===== config.mk =====
export PLATFORM = asap7
export DESIGN_NAME = adbg_tap_ctrl
export DESIGN_NICKNAME = d
export VERILOG_FILES = /design/src/rtl/adbg_tap_ctrl.sv
export SDC_FILE = /design/constraint.sdc
export NUM_CORES = 1
export LEC_CHECK = 0
export BUFFER_PORTS_ARGS = -buffer_cell BUFx2_ASAP7_75t_R
export CORE_ASPECT_RATIO = 0.8
export CORE_MARGIN = 3
export CORE_UTILIZATION = 24
export CORNER = BC
export DETAILED_ROUTE_END_ITERATION = 12
export GPL_TIMING_DRIVEN = 0
export HOLD_SLACK_MARGIN = 15.0
export PLACE_DENSITY = 0.42
export SYNTH_ARGS = -nofsm -noshare
export SYNTH_HDL_FRONTEND = slang
export SYNTH_SLANG_ARGS = --single-unit

===== constraint.sdc =====
# times in ps, capacitances in fF
create_clock -name tck_i -period 210 [get_ports tck_i]
set_input_delay 21 -clock tck_i [delete_from_list [all_inputs] [get_ports tck_i]]
set_output_delay 21 -clock tck_i [all_outputs]
set_load 10 [all_outputs]

===== src/rtl/adbg_tap_ctrl.sv =====
// IEEE 1149.1 TAP controller in front of the advanced debug top level (IR, IDCODE, BYPASS).
// Latency: strobes and debug_select decode registers directly; TDO is combinational, or negedge-registered with ADBG_TAP_TDO_NEGEDGE_EN.
// Backpressure: none, the TAP advances one state per rising tck_i edge.
module adbg_tap_ctrl #(
    parameter int                 IR_LEN       = 4,
    parameter logic [31:0]        IDCODE_VALUE = 32'h149511C3,
    parameter logic [IR_LEN-1:0]  IDCODE_INSTR = 4'b0010,
    parameter logic [IR_LEN-1:0]  DEBUG_INSTR  = 4'b1000,
    parameter logic [IR_LEN-1:0]  BYPASS_INSTR = 4'b1111
) (
    input  logic tck_i,
    input  logic rst_i,
    input  logic tms_i,
    input  logic tdi_i,
    output logic tdo_o,
    output logic tdo_oe_o,
    output logic tlr_o,
    output logic capture_dr_o,
    output logic shift_dr_o,
    output logic pause_dr_o,
    output logic update_dr_o,
    output logic debug_select_o,
    input  logic debug_tdo_i
);

    // One-hot so every strobe is a single flop output and cannot glitch.
    typedef enum logic [15:0] {
        TLR      = 16'h0001,
        RTI      = 16'h0002,
        SEL_DR   = 16'h0004,
        CAP_DR   = 16'h0008,
        SHIFT_DR = 16'h0010,
        EXIT1_DR = 16'h0020,
        PAUSE_DR = 16'h0040,
        EXIT2_DR = 16'h0080,
        UPD_DR   = 16'h0100,
        SEL_IR   = 16'h0200,
        CAP_IR   = 16'h0400,
        SHIFT_IR = 16'h0800,
        EXIT1_IR = 16'h1000,
        PAUSE_IR = 16'h2000,
        EXIT2_IR = 16'h4000,
        UPD_IR   = 16'h8000
    } tap_state_t;

    localparam logic [IR_LEN-1:0] IR_CAPTURE = {{(IR_LEN-2){1'b0}}, 2'b01};

    tap_state_t        state;
    tap_state_t        state_nxt;
    logic [IR_LEN-1:0] ir_reg;
    logic [IR_LEN-1:0] ir_shift;
    logic [31:0]       idcode_sr;
    logic              bypass_bit;
    logic              sel_idcode;
    logic              sel_debug;
    logic              sel_bypass;
    logic              tdo_mux;
    logic              oe_mux;

    always_ff @(posedge tck_i) begin
        if (rst_i) state <= TLR;
        else       state <= state_nxt;
    end

    always_comb begin
        state_nxt = TLR;
        case (state)
            TLR:      state_nxt = tms_i ? TLR      : RTI;
            RTI:      state_nxt = tms_i ? SEL_DR   : RTI;
            SEL_DR:   state_nxt = tms_i ? SEL_IR   : CAP_DR;
            CAP_DR:   state_nxt = tms_i ? EXIT1_DR : SHIFT_DR;
            SHIFT_DR: state_nxt = tms_i ? EXIT1_DR : SHIFT_DR;
            EXIT1_DR: state_nxt = tms_i ? UPD_DR   : PAUSE_DR;
            PAUSE_DR: state_nxt = tms_i ? EXIT2_DR : PAUSE_DR;
            EXIT2_DR: state_nxt = tms_i ? UPD_DR   : SHIFT_DR;
            UPD_DR:   state_nxt = tms_i ? SEL_DR   : RTI;
            SEL_IR:   state_nxt = tms_i ? TLR      : CAP_IR;
            CAP_IR:   state_nxt = tms_i ? EXIT1_IR : SHIFT_IR;
            SHIFT_IR: state_nxt = tms_i ? EXIT1_IR : SHIFT_IR;
            EXIT1_IR: state_nxt = tms_i ? UPD_IR   : PAUSE_IR;
            PAUSE_IR: state_nxt = tms_i ? EXIT2_IR : PAUSE_IR;
            EXIT2_IR: state_nxt = tms_i ? UPD_IR   : SHIFT_IR;
            UPD_IR:   state_nxt = tms_i ? SEL_DR   : RTI;
            default:  state_nxt = TLR;
        endcase
    end

    always_comb begin
        tlr_o        = state[0];
        capture_dr_o = state[3];
        shift_dr_o   = state[4];
        pause_dr_o   = state[6];
        update_dr_o  = state[8];
    end

    assign sel_idcode     = (ir_reg == IDCODE_INSTR);
    assign sel_debug      = (ir_reg == DEBUG_INSTR);
    assign sel_bypass     = (ir_reg == BYPASS_INSTR) || !(sel_idcode || sel_debug);
    assign debug_select_o = sel_debug;

    // IR is also forced on the edge entering TLR so five TMS=1 edges leave it reset.
    always_ff @(posedge tck_i) begin
        if (rst_i) begin
            ir_reg     <= IDCODE_INSTR;
            ir_shift   <= '0;
            idcode_sr  <= IDCODE_VALUE;
            bypass_bit <= 1'b0;
        end else begin
            if (state == CAP_IR)
                ir_shift <= IR_CAPTURE;
            else if (state == SHIFT_IR)
                ir_shift <= {tdi_i, ir_shift[IR_LEN-1:1]};

            if (state == TLR || state_nxt == TLR)
                ir_reg <= IDCODE_INSTR;
            else if (state == UPD_IR)
                ir_reg <= ir_shift;

            if (sel_idcode) begin
                if (state == CAP_DR)
                    idcode_sr <= IDCODE_VALUE;
                else if (state == SHIFT_DR)
                    idcode_sr <= {tdi_i, idcode_sr[31:1]};
            end

            if (sel_bypass) begin
                if (state == CAP_DR)
                    bypass_bit <= 1'b0;
                else if (state == SHIFT_DR)
                    bypass_bit <= tdi_i;
            end
        end
    end

    always_comb begin
        tdo_mux = 1'b0;
        if (state[11])
            tdo_mux = ir_shift[0];
        else if (state[4]) begin
            if (sel_debug)       tdo_mux = debug_tdo_i;
            else if (sel_idcode) tdo_mux = idcode_sr[0];
            else                 tdo_mux = bypass_bit;
        end
    end

    assign oe_mux = state[11] | state[4];

`ifdef ADBG_TAP_TDO_NEGEDGE_EN
    always_ff @(negedge tck_i) begin
        if (rst_i) begin
            tdo_o    <= 1'b0;
            tdo_oe_o <= 1'b0;
        end else begin
            tdo_o    <= tdo_mux;
            tdo_oe_o <= oe_mux;
        end
    end
`else
    assign tdo_o    = tdo_mux;
    assign tdo_oe_o = oe_mux;
`endif

endmodule

# After elaboration in Yosys (flattened, before gate mapping)
# Index checks and enable logic that the tools add are counted.
dict set report totals {
  elab_cells 63
  regBits 57
}
dict set report classes {
  reduce_logical 13
  bitwise_logic 1
  mux 23
  eq_ne 20
}
# operator n
set ops {}
lappend ops {{$pmux 16 s12} 1}
lappend ops {{$mux 32} 2}
lappend ops {{$eq 16x1->1 const B} 2}
lappend ops {{$mux 16} 2}
lappend ops {{$mux 9} 2}
lappend ops {{$eq 16x10->1 const B} 1}
lappend ops {{$eq 16x11->1 const B} 1}
lappend ops {{$eq 16x12->1 const B} 1}
lappend ops {{$eq 16x13->1 const B} 1}
lappend ops {{$eq 16x14->1 const B} 1}
lappend ops {{$eq 16x15->1 const B} 1}
lappend ops {{$eq 16x16->1 const B} 1}
lappend ops {{$eq 16x2->1 const B} 1}
lappend ops {{$eq 16x3->1 const B} 1}
lappend ops {{$eq 16x4->1 const B} 1}
lappend ops {{$eq 16x5->1 const B} 1}
lappend ops {{$eq 16x6->1 const B} 1}
lappend ops {{$eq 16x7->1 const B} 1}
lappend ops {{$eq 16x8->1 const B} 1}
lappend ops {{$eq 16x9->1 const B} 1}
lappend ops {{$mux 15} 1}
lappend ops {{$mux 13} 1}
lappend ops {{$mux 11} 1}
lappend ops {{$mux 10} 1}
lappend ops {{14 further kinds} 29}

# Longest topological paths before layout
# Gate-level depths: netlist of the first run.
dict set report logic_depth {
  word_depth 6
  mapped_depth 9
}

# Least setup slack after synthesis of the first run
# OpenSTA, ideal clock, no wires.
dict set report synth_timing {
  path_type {reg2reg}
  startpoint {register state[4]}
  endpoint {register idcode_sr[25]}
  path_stages_with_launch 8
  period_less_slack_ps 225.1
  n_path_buf 1
  arrival_ps 211.2
  t_required_ps 196.1
  slack_ps -15.1
  setup_ps 13.9
  path_cell_list {DFFHQNx1 > INVx1 > AND5x1 > OA21x2 > NAND2x2 > BUFx4f > OR3x1 > AOI21x1}
}
dict set report synth_between {
  elab_chain_len 3
  word_cells_on_any_way 5
  cone_classes {eq/ne: 2; mux: 1; reduce/logical: 2}
}
# item line
set synth_rtl {}
lappend synth_rtl {{start: declaration} 48} ;# tap_state_t state;
lappend synth_rtl {{start signal: assignment} 62} ;# else state <= state_nxt;
lappend synth_rtl {{$eq 16x4->1 / $eq 16x5->1 (equally long branches)} {120, 122}}
lappend synth_rtl {{$reduce_bool 2->1 (no source line)} -}
lappend synth_rtl {{$reduce_and 2->1 (no source line)} -}
lappend synth_rtl {{end signal: assignment} 123} ;# idcode_sr <= {tdi_i, idcode_sr[31:1]};
lappend synth_rtl {{end: declaration} 52} ;# logic [31:0] idcode_sr;
# Parallel ways exist; a longest one is shown, timed or not.
# A chain may end at the register's enable or synchronous reset.

# Final worst setup path of the first run
dict set report layout_timing {
  startpoint {register state[0]}
  endpoint {register idcode_sr[27]}
}
# The elaborated chain is that of the path after synthesis.

==> flow_summary.yaml, run 1 <==
floorplan:
  die_y_um: 17.8
  start_util_pct: 25.1
  core_um2: 167
  die_x_um: 20.8
  io-pin-count: 13
  fp.dieArea_um2: 369
  rows: 42
timing:
  skew_ps: 3.16
  setup_ws_ps: -3.55
  slew_viol_final: 0
  rsz0062_at_grt: "yes"
  holdWs_ps: 20.1
  setup_violations: 21
  maxSlewHeadroom_pct: 82.6
  finalHoldViolCount: 0
  fmax_ghz: 4.68
  finalCriticalPeriod_ps: 214
  tightestPinTransition_ps: 55.6
  layout_worst_path_cycle_share_pct: 102
power_and_ir_drop:
  p_leak_uw: 0.0393
  powerDensity_nw_per_um2: 16500
  vdd_ir_drop_max_v: 0.00402
detailed_routing:
  totalWireLength_um: 1020
  wl_m3_um: 439
  wl_m4_um: 62
  drtAntennaViolNets: 0
  vias: 3189
  post_drt_wl_per_cell_um: 2.13
  wl_m2_um: 490
  drc_errors: 0
  dr.pass1.iters: 4
  drt_iter0_drc: 51
  vias_per_cell: 6.69
logic_synthesis:
  synth_seq_cells: 57
  synth_ff_type: "DFFHQNx1"
  synth_xor_area_share_pct: 2.69
  synth_cell_types: 33
  synth_nets: 326
  synthCells: 321
  synthAdderAreaFrac_pct: 0
  synth-compound-area-share_pct: 21.9
  synthSimpleGateAreaFrac_pct: 28.0
  syn_avg_cell_area_um2: 0.130
  ys_warn_count: 1
  yosysSeqAreaShare_pct: 39.8
  synthArstFlopShare_pct: 0
  synth_comb_area_leader: "simple AND/OR/NAND/NOR gates"
  syn_area_um2: 41.8
critical_path:
  critPathTopFamily: "simple AND/OR/NAND/NOR gates"
  cp-endpoint: "idcode_sr[27]"
  cp_num_cells: 7
  rrSetupSlack_ps: -4
  r2r_start: "state[0]"
  r2r-end: "idcode_sr[27]"
  cp-start-kind: "register"
  cp_cell_sequence: "AND4x2 > AND5x1 > OA21x2 > NAND2x2 > BUFx6f > OR3x1 > AOI21x1"
  crit_fanout: 7
  critPathLaunch: "state[0]"
  cp.arrival_ps: 247
  cp_slowest_cell: "DFFHQNx1"
  critPathKind: "reg2reg"
  crit_required_ps: 244
  cpPeakStageDelay_ps: 43
  reg2reg_depth: 7
  cp_num_buf_inv: 1
  end_kind: "register"
final_layout:
  multi_input_area_um2: 23.4
  diodes: 0
  largest_reg_flops: 32
  ff_latch_area_um2: 16.8
  largest_register: "idcode_sr"
  drive_gt1_share_pct: 42.7
  syn_to_final_growth_pct: 26.6
  final_cell_mix: "DFFHQNx1, BUFx3, AO21x1, BUFx2, INVx1"
  mostFrequentLayoutCell: "DFFHQNx1"
  nets: 393
  fin_cells: 477
  reg.largest.list: "idcode_sr (32), state (16)"
  nFillCells: 807
  final_util_pct: 31.8
grt:
  grt_pass1_vias: 2879
  grt_first_pass_wirelength_um: 1560
  track_usage_pct: 3.30
  grt_max_degree: 11
  overflow: 0
placement:
  port_buffers: 12
  dp.cells: 417
  gp_congestion: 0.520
  hpwl_um: 650
  dp_slack_ps: -21.6
clock_tree:
  clkSlewWorstSetupHoldPaths_ps: 16
  cts_buffers: 9
  htree_levels: 3
  clock_path_buffers: 2
  cts_sinks: 57
  root_buffer: "BUFx4"
  tritoncts: "built"
  clk_latency_ps: 46
flow_run:
  drv_cap: 0
outcome:
  status: "finished with violations"
  failed_checks: "negative setup slack"
worst_hold_path:
  hold_path_class: "in2reg"
  holdCritStartpoint: "rst_i"
-- power breakdown --
part / total [µW] / leakage [µW] / internal (µW) / switching [µW]
clock network: 374 / 0.00155 / 206 / 167
logic: 88.3 / 0.0284 / 37.1 / 51.1
registers: 413 / 0.00934 / 412 / 1.80
total: 875 / 0.0393 / 655 / 220
-- what timing repair did --
item | 4_1_cts | 5_1_grt
gates cloned | 3 | 1
setup buffers | 33 | 2
pin swaps | 16 | 20
gates resized for setup | 16 | 11
endpoints found under the setup margin | 40 | 41
hold buffers | 6 | 0
endpoints found under the hold margin | 15 | 0
-- kinds of logic after synthesis --
family,count (synthesis)
simple gates,121
compound gates,86
flops,57
buf+inv,50
xor+xnor,7
-- layer usage --
metal  share of wire [%]  global-route usage (%)
M5                   2.2                    1.10
M7                     0                       0
M2                    48                    8.43
M3                    43                    5.50
M4                   6.1                    1.12
M6                     0                       0
-- per-stage QoR --
step                area, µm²  total power [µW]  setup TNS, ps
global placement         45.7               502           -669
detailed placement       45.7               502           -647
floorplan                42.4               490          -76.6
CTS                      52.1               881          -72.9
finish                   52.9               875          -32.0
global route             52.9               900           -146
-- Yosys cell counts, types with 2 or more instances --
master    instances  share of area [%]
DFFHQNx1         57                 40
AO21x1           31                6.5
INVx1            28                2.9
OR3x1            23                4.8
AOI21x1          22                6.1
AND2x2           21                4.4
AND3x1           20                4.2
AND4x1           15                3.7
AND5x1           14                3.9
OAI21x1          12                3.3
BUFx2            11                1.9
NAND2x1           8                1.7
OA21x2            8                2.0
BUFx3             7                1.5
NOR2x1            6                1.3
XOR2x2            6                2.3
OA211x2           4                1.1
AND3x2            3               0.73
NAND3x1           3                1.2
OA22x2            3                1.0
AND4x2            2               0.56
AO21x2            2               0.49
AO221x1           2               0.70
BUFx4f            2               0.56
BUFx6f            2               0.70
OR4x1             2               0.49
-- worst min-delay path by stage --
| stage | slack, ps | to | cells after the start |
|---|---|---|---|
| CTS | 19 | ir_shift[2] | 4 |
| global placement | 45 | idcode_sr[19] | 2 |
| global route | 20 | ir_shift[2] | 4 |
| detailed placement | 45 | idcode_sr[21] | 2 |
| finish | 20 | ir_shift[2] | 4 |
| floorplan | 32 | ir_shift[1] | 2 |
-- worst min-delay path, delay by kind of cell --
kind	cells	cell delay, ps
simple gates	1	12
buf+inv	3	45
-- final cells by class --
class	count	area share, %
sequential	57	31.7
inverter	28	2.37
clock buffer	13	3.22
buffer	21	3.94
tap	84	4.63
timing repair buffer	57	9.56
clock inverter	3	0.413
multi-input combinational	214	44.1
Power figures use the tool's default switching activity.
==> run 2: changes to the inputs <==
Settings changed: CELL_PAD_IN_SITES_DETAIL_PLACEMENT from default to 0, CELL_PAD_IN_SITES_GLOBAL_PLACEMENT from default to 1, PLACE_DENSITY 0.42 to 0.48.
==> run 2 against run 1 <==
Net effect: the flow still finishes with violations (negative setup slack); routed wire length rose by 4.0%; total power shrank 11%; flip-flop and latch count unchanged; critical path depth up 2; critical path type unchanged; largest power group unchanged.
==> flow_summary.yaml, run 2 (same netlist as run 1, synthesis figures left out) <==
power_and_ir_drop:
  powerDensity_nw_per_um2: 14600
  swShare_pct: 26.0
  p_comb_share_pct: 11.9
  p_total_uw: 776
  seq_power_share_pct: 53.4
  vdd_ir_drop_max_v: 0.00322
  p_leak_uw: 0.0399
  cell_internal_pwr_uw: 574
  p_switching_uw: 202
  pwr-share-clk_pct: 34.8
floorplan:
  rows: 42
  die_y_um: 17.8
  fp.dieArea_um2: 369
  io-pin-count: 13
  core_um2: 167
  start_util_pct: 25.1
  die_x_um: 20.8
critical_path:
  cpPeakStageDelay_ps: 37
  cp_cell_sequence: "BUFx3 > AND4x1 > BUFx6f > AND2x4 > OA21x2 > NAND2x2 > BUFx6f > OR3x1 > AOI21x1"
  crit_required_ps: 243
  cp-start-kind: "register"
  critPathKind: "reg2reg"
  cp-endpoint: "idcode_sr[5]"
  r2r-end: "idcode_sr[5]"
  crit_fanout: 7
  cp_num_buf_inv: 3
  rrSetupSlack_ps: -4
  r2r_start: "state[15]"
  cp_num_cells: 9
  cp.arrival_ps: 247
  end_kind: "register"
  cp_slowest_cell: "DFFHQNx1"
  reg2reg_depth: 9
  critPathTopFamily: "simple AND/OR/NAND/NOR gates"
  critPathLaunch: "state[15]"
  path_common_cell: "BUFx6f"
timing:
  setup_ws_ps: -3.62
  maxSlewHeadroom_pct: 83.2
  finalCriticalPeriod_ps: 214
  tightestPinTransition_ps: 53.9
  slew_viol_final: 0
  fmax_ghz: 4.68
  holdWs_ps: 16.8
  skew_ps: 2.69
  layout_worst_path_cycle_share_pct: 102
  setup_violations: 16
  finalHoldViolCount: 0
  rsz0062_at_grt: "yes"
detailed_routing:
  drt_iter0_drc: 45
  drtAntennaViolNets: 0
  post_drt_wl_per_cell_um: 2.19
  vias_per_cell: 6.89
  vias: 3321
  drc_errors: 0
  totalWireLength_um: 1060
  dr.pass1.iters: 3
placement:
  gp_congestion: 0.518
  dp.cells: 417
  port_buffers: 12
  hpwl_um: 686
clock_tree:
  cts_buffers: 9
  tritoncts: "built"
  cts_sinks: 57
  root_buffer: "BUFx4"
  clkSlewWorstSetupHoldPaths_ps: 15
  clock_path_buffers: 2
  htree_levels: 3
  clk_latency_ps: 45
final_layout:
  largest_register: "idcode_sr"
  diodes: 0
  mostFrequentLayoutCell: "BUFx3"
  largest_reg_flops: 32
  syn_to_final_growth_pct: 27.4
  final_cell_mix: "BUFx3, DFFHQNx1, AO21x1, BUFx2, INVx1"
  nets: 401
  drive_gt1_share_pct: 44.0
  fin_cells: 482
  reg.largest.list: "idcode_sr (32), state (16)"
grt:
  overflow: 0
  track_usage_pct: 3.39
  grt_pass1_vias: 2949
  grt_max_degree: 11
  grt_first_pass_wirelength_um: 1590
worst_hold_path:
  whs_path_depth: 4
  hold_path_class: "in2reg"
outcome:
  failed_checks: "negative setup slack"
  status: "finished with violations"
flow_run:
  drv_cap: 0
==> run 2: cell types whose count changed in the layout (fill, tap and decap cells not counted), sizes merged <==
cell  delta
BUF      +7
INV      -2
==> run 2: worst min path at each step <==
stage	start	endpoint	slack [ps]
floorplan	rst_i	ir_shift[1]	32
global placement	idcode_sr[21]	idcode_sr[21]	44
detailed placement	idcode_sr[17]	idcode_sr[17]	44
CTS	tms_i	state[0]	16
global route	tms_i	state[0]	16
finish	rst_i	ir_shift[1]	17
==> run 2: timing repair <==
| item | CTS | global route |
|---|---|---|
| cloned | 3 | 1 |
| resized for setup | 18 | 14 |
| endpoints found under the hold margin | 9 | 0 |
| pin swaps | 9 | 19 |
| hold buffers | 4 | 0 |
| setup buffers | 33 | 12 |
| endpoints found under the setup margin | 39 | 43 |
==> run 2: metal layers <==
layer	vias to the layer above	track usage (%)	wire [µm]
M1	1291	-	-
M2	1871	8.82	533
M3	133	5.65	449
M4	24	1.07	50
M5	2	1.03	22
M6	0	0	0
M7	-	0	0
==> run 2: final cells by class <==
type	instances	area (µm²)
plain buffers	21	2.16
clock buffers	12	1.14
clock inverters	1	0.0729
fillers	802	113
inverters	28	1.27
multi-input cells	214	23.6
flip-flops and latches	57	16.8
well taps	84	2.45
repair buffers	65	5.70
==> run 2: worst min-delay path, cell delays in order <==
cell    delay [ps]
BUFx2           10
BUFx2           12
INVx1           12
AND2x2          19
==> run 2: power groups by stage <==
stage          Combinational (µW)  Clock (µW)  Sequential [µW]
6_report                     92.3         270              414
5_1_grt                      96.3         288              414
4_1_cts                      89.9         275              413
3_5_place_dp                 74.7           0              429
3_3_place_gp                 75.2           0              429
2_1_floorplan                61.5           0              429
==> run 2: metrics by stage <==
stage          utilization (%)  setup TNS [ps]  cell area, µm²  setup slack, ps
2_1_floorplan                -           -76.6            42.4            -3.29
3_3_place_gp              27.4            -692            45.7            -22.4
3_5_place_dp              27.4            -664            45.7            -22.1
4_1_cts                   30.8           -75.1            51.3            -5.38
5_1_grt                   32.0            -218            53.2            -9.93
6_report                  32.0           -29.5            53.2            -3.62
==> run 3: changes to the inputs <==
Settings changed: CORE_MARGIN 3 to default, SKIP_LAST_GASP from default to 1.
==> run 3 against run 2 <==
Net effect: the flow still finishes with violations (negative setup slack); combinational power shrank 6.2%; first-iteration DRC count is 22% higher; total power grew 15%; final cell count stayed put; setup slack got worse by 2.9 ps; sequential share of layout area fell by 0.19 points; cell area is 0.60% higher; sequential power is essentially flat; critical path depth fell by 3; clock skew up 0.77 ps; critical endpoint is now tdo_o; largest power group unchanged.
==> flow_summary.yaml, run 3 (same netlist as run 1, synthesis figures left out) <==
clock_tree:
  root_buffer: "BUFx4"
  tritoncts: "built"
  clk_latency_ps: 46
  cts_buffers: 9
  htree_levels: 3
  clkSlewWorstSetupHoldPaths_ps: 15
  cts_sinks: 57
  clock_path_buffers: 2
final_layout:
  largest_reg_flops: 32
  syn_to_final_growth_pct: 28.1
  nFillCells: 811
  drive_gt1_share_pct: 43.2
  nets: 396
  reg.largest.list: "idcode_sr (32), state (16)"
  mostFrequentLayoutCell: "DFFHQNx1"
  largest_register: "idcode_sr"
  final_cell_mix: "DFFHQNx1, BUFx3, AO21x1, BUFx2, INVx1"
  fin_cells: 482
  diodes: 0
power_and_ir_drop:
  powerDensity_nw_per_um2: 16700
  cell_internal_pwr_uw: 686
  seq_power_share_pct: 46.3
  p_total_uw: 893
  p_switching_uw: 207
  pwr-share-clk_pct: 44.1
  swShare_pct: 23.2
  vdd_ir_drop_max_v: 0.00517
  p_leak_uw: 0.0403
  p_comb_share_pct: 9.7
floorplan:
  start_util_pct: 24.5
  rows: 43
  core_um2: 171
  fp.dieArea_um2: 231
  io-pin-count: 13
  die_x_um: 16.8
  die_y_um: 13.8
critical_path:
  cp_num_buf_inv: 1
  cp.arrival_ps: 196
  crit_required_ps: 189
  path_common_cell: "AO21x1"
  cpPeakStageDelay_ps: 50
  cp_cell_sequence: "NAND2x1 > AO21x1 > AO221x1 > AO21x1 > AOI21x1 > BUFx6f"
  reg2reg_depth: 9
  cp_num_cells: 6
  critPathKind: "reg2out"
  end_kind: "output pin"
  critPathTopFamily: "compound AO/OA/AOI/OAI gates"
  cp-start-kind: "register"
  cp_slowest_cell: "DFFHQNx2"
  crit_fanout: 5
detailed_routing:
  drc_errors: 0
  vias: 3169
  post_drt_wl_per_cell_um: 2.11
  drtAntennaViolNets: 0
  drt_iter0_drc: 55
  vias_per_cell: 6.57
  dr.pass1.iters: 4
  wl_m4_um: 54
  wl_m2_um: 511
  totalWireLength_um: 1020
  wl_m3_um: 432
grt:
  track_usage_pct: 5.55
  grt_first_pass_wirelength_um: 1580
  overflow: 0
  grt_max_degree: 11
  grt_pass1_vias: 2928
worst_hold_path:
  whs_path_depth: 5
  hold_path_class: "in2reg"
outcome:
  failed_checks: "negative setup slack"
  status: "finished with violations"
timing:
  tightestPinTransition_ps: 56.9
  maxSlewHeadroom_pct: 82.2
  holdWs_ps: 18.2
  finalHoldViolCount: 0
  skew_ps: 3.46
  slew_viol_final: 0
  setup_ws_ps: -6.50
  fmax_ghz: 4.62
  layout_worst_path_cycle_share_pct: 103
  setup_violations: 24
  finalCriticalPeriod_ps: 216
  rsz0062_at_grt: "yes"
placement:
  dp.cells: 419
  gp_congestion: 0.521
  hpwl_um: 649
  port_buffers: 12
flow_run:
  drv_cap: 0
## run 3: changes by cell type in the layout (fill, tap and decap cells not counted), sizes merged
| cell | previous run | this run |
|---|---|---|
| BUF | 98 | 97 |
| INV | 29 | 28 |
## run 3: final cells by class
cell class / instances / area [µm²] / area share [%]
flip-flops and latches: 57 / 16.8 / 31.3
inverters: 28 / 1.27 / 2.37
well taps: 86 / 2.51 / 4.68
plain buffers: 22 / 2.23 / 4.17
multi-input cells: 214 / 23.5 / 43.8
clock buffers: 16 / 2.04 / 3.81
repair buffers: 59 / 5.25 / 9.80
## run 3: what timing repair did
action | in CTS | in global routing
hold endpoints to repair | 11 | 0
setup buffers | 33 | 5
hold buffers | 5 | 0
setup endpoints to repair | 39 | 42
cloned | 4 | 0
pin swaps | 21 | 16
gates resized for setup | 24 | 10
## run 3: path summary, 6_finish.rpt
kind	startpoint	endpoint	slack, ps
worst max register to register	state[15]	idcode_sr[5]	-5
worst max-delay path	ir_reg[2]	tdo_o	-6
worst min register to register	idcode_sr[14]	idcode_sr[13]	45
worst min-delay path	tdi_i	bypass_bit	18
## run 3: per-stage QoR
step / util (%) / setup TNS, ps / worst slack (ps) / area [µm²]
2_1_floorplan: - / -76.6 / -3.29 / 42.4
4_1_cts: 30.8 / -16.0 / -8.26 / 52.5
3_3_place_gp: 26.8 / -713 / -25.8 / 45.8
3_5_place_dp: 26.8 / -676 / -24.4 / 45.8
5_1_grt: 31.4 / -275 / -13.5 / 53.5
6_report: 31.4 / -70.4 / -6.50 / 53.5
## run 3: power groups by stage
| stage | clock [µW] | sequential [µW] | combinational, µW |
|---|---|---|---|
| global placement | 0 | 429 | 73.1 |
| CTS | 402 | 413 | 83.8 |
| floorplan | 0 | 429 | 61.5 |
| finish | 393 | 413 | 86.6 |
| global route | 415 | 413 | 90.8 |
| detailed placement | 0 | 429 | 72.4 |
## run 3: worst min-delay path: stages
cell and delay (ps):
BUFx2 11, BUFx2 14, INVx1 10, OR4x1 13, AOI21x1 6
## run 3: layer usage
| layer | part of all wire (%) | GRT usage (%) |
|---|---|---|
| M6 | 0 | 0 |
| M7 | 0 | 0 |
| M5 | 1.8 | 1.26 |
| M3 | 42 | 9.24 |
| M2 | 50 | 14.6 |
| M4 | 5.3 | 2.28 |
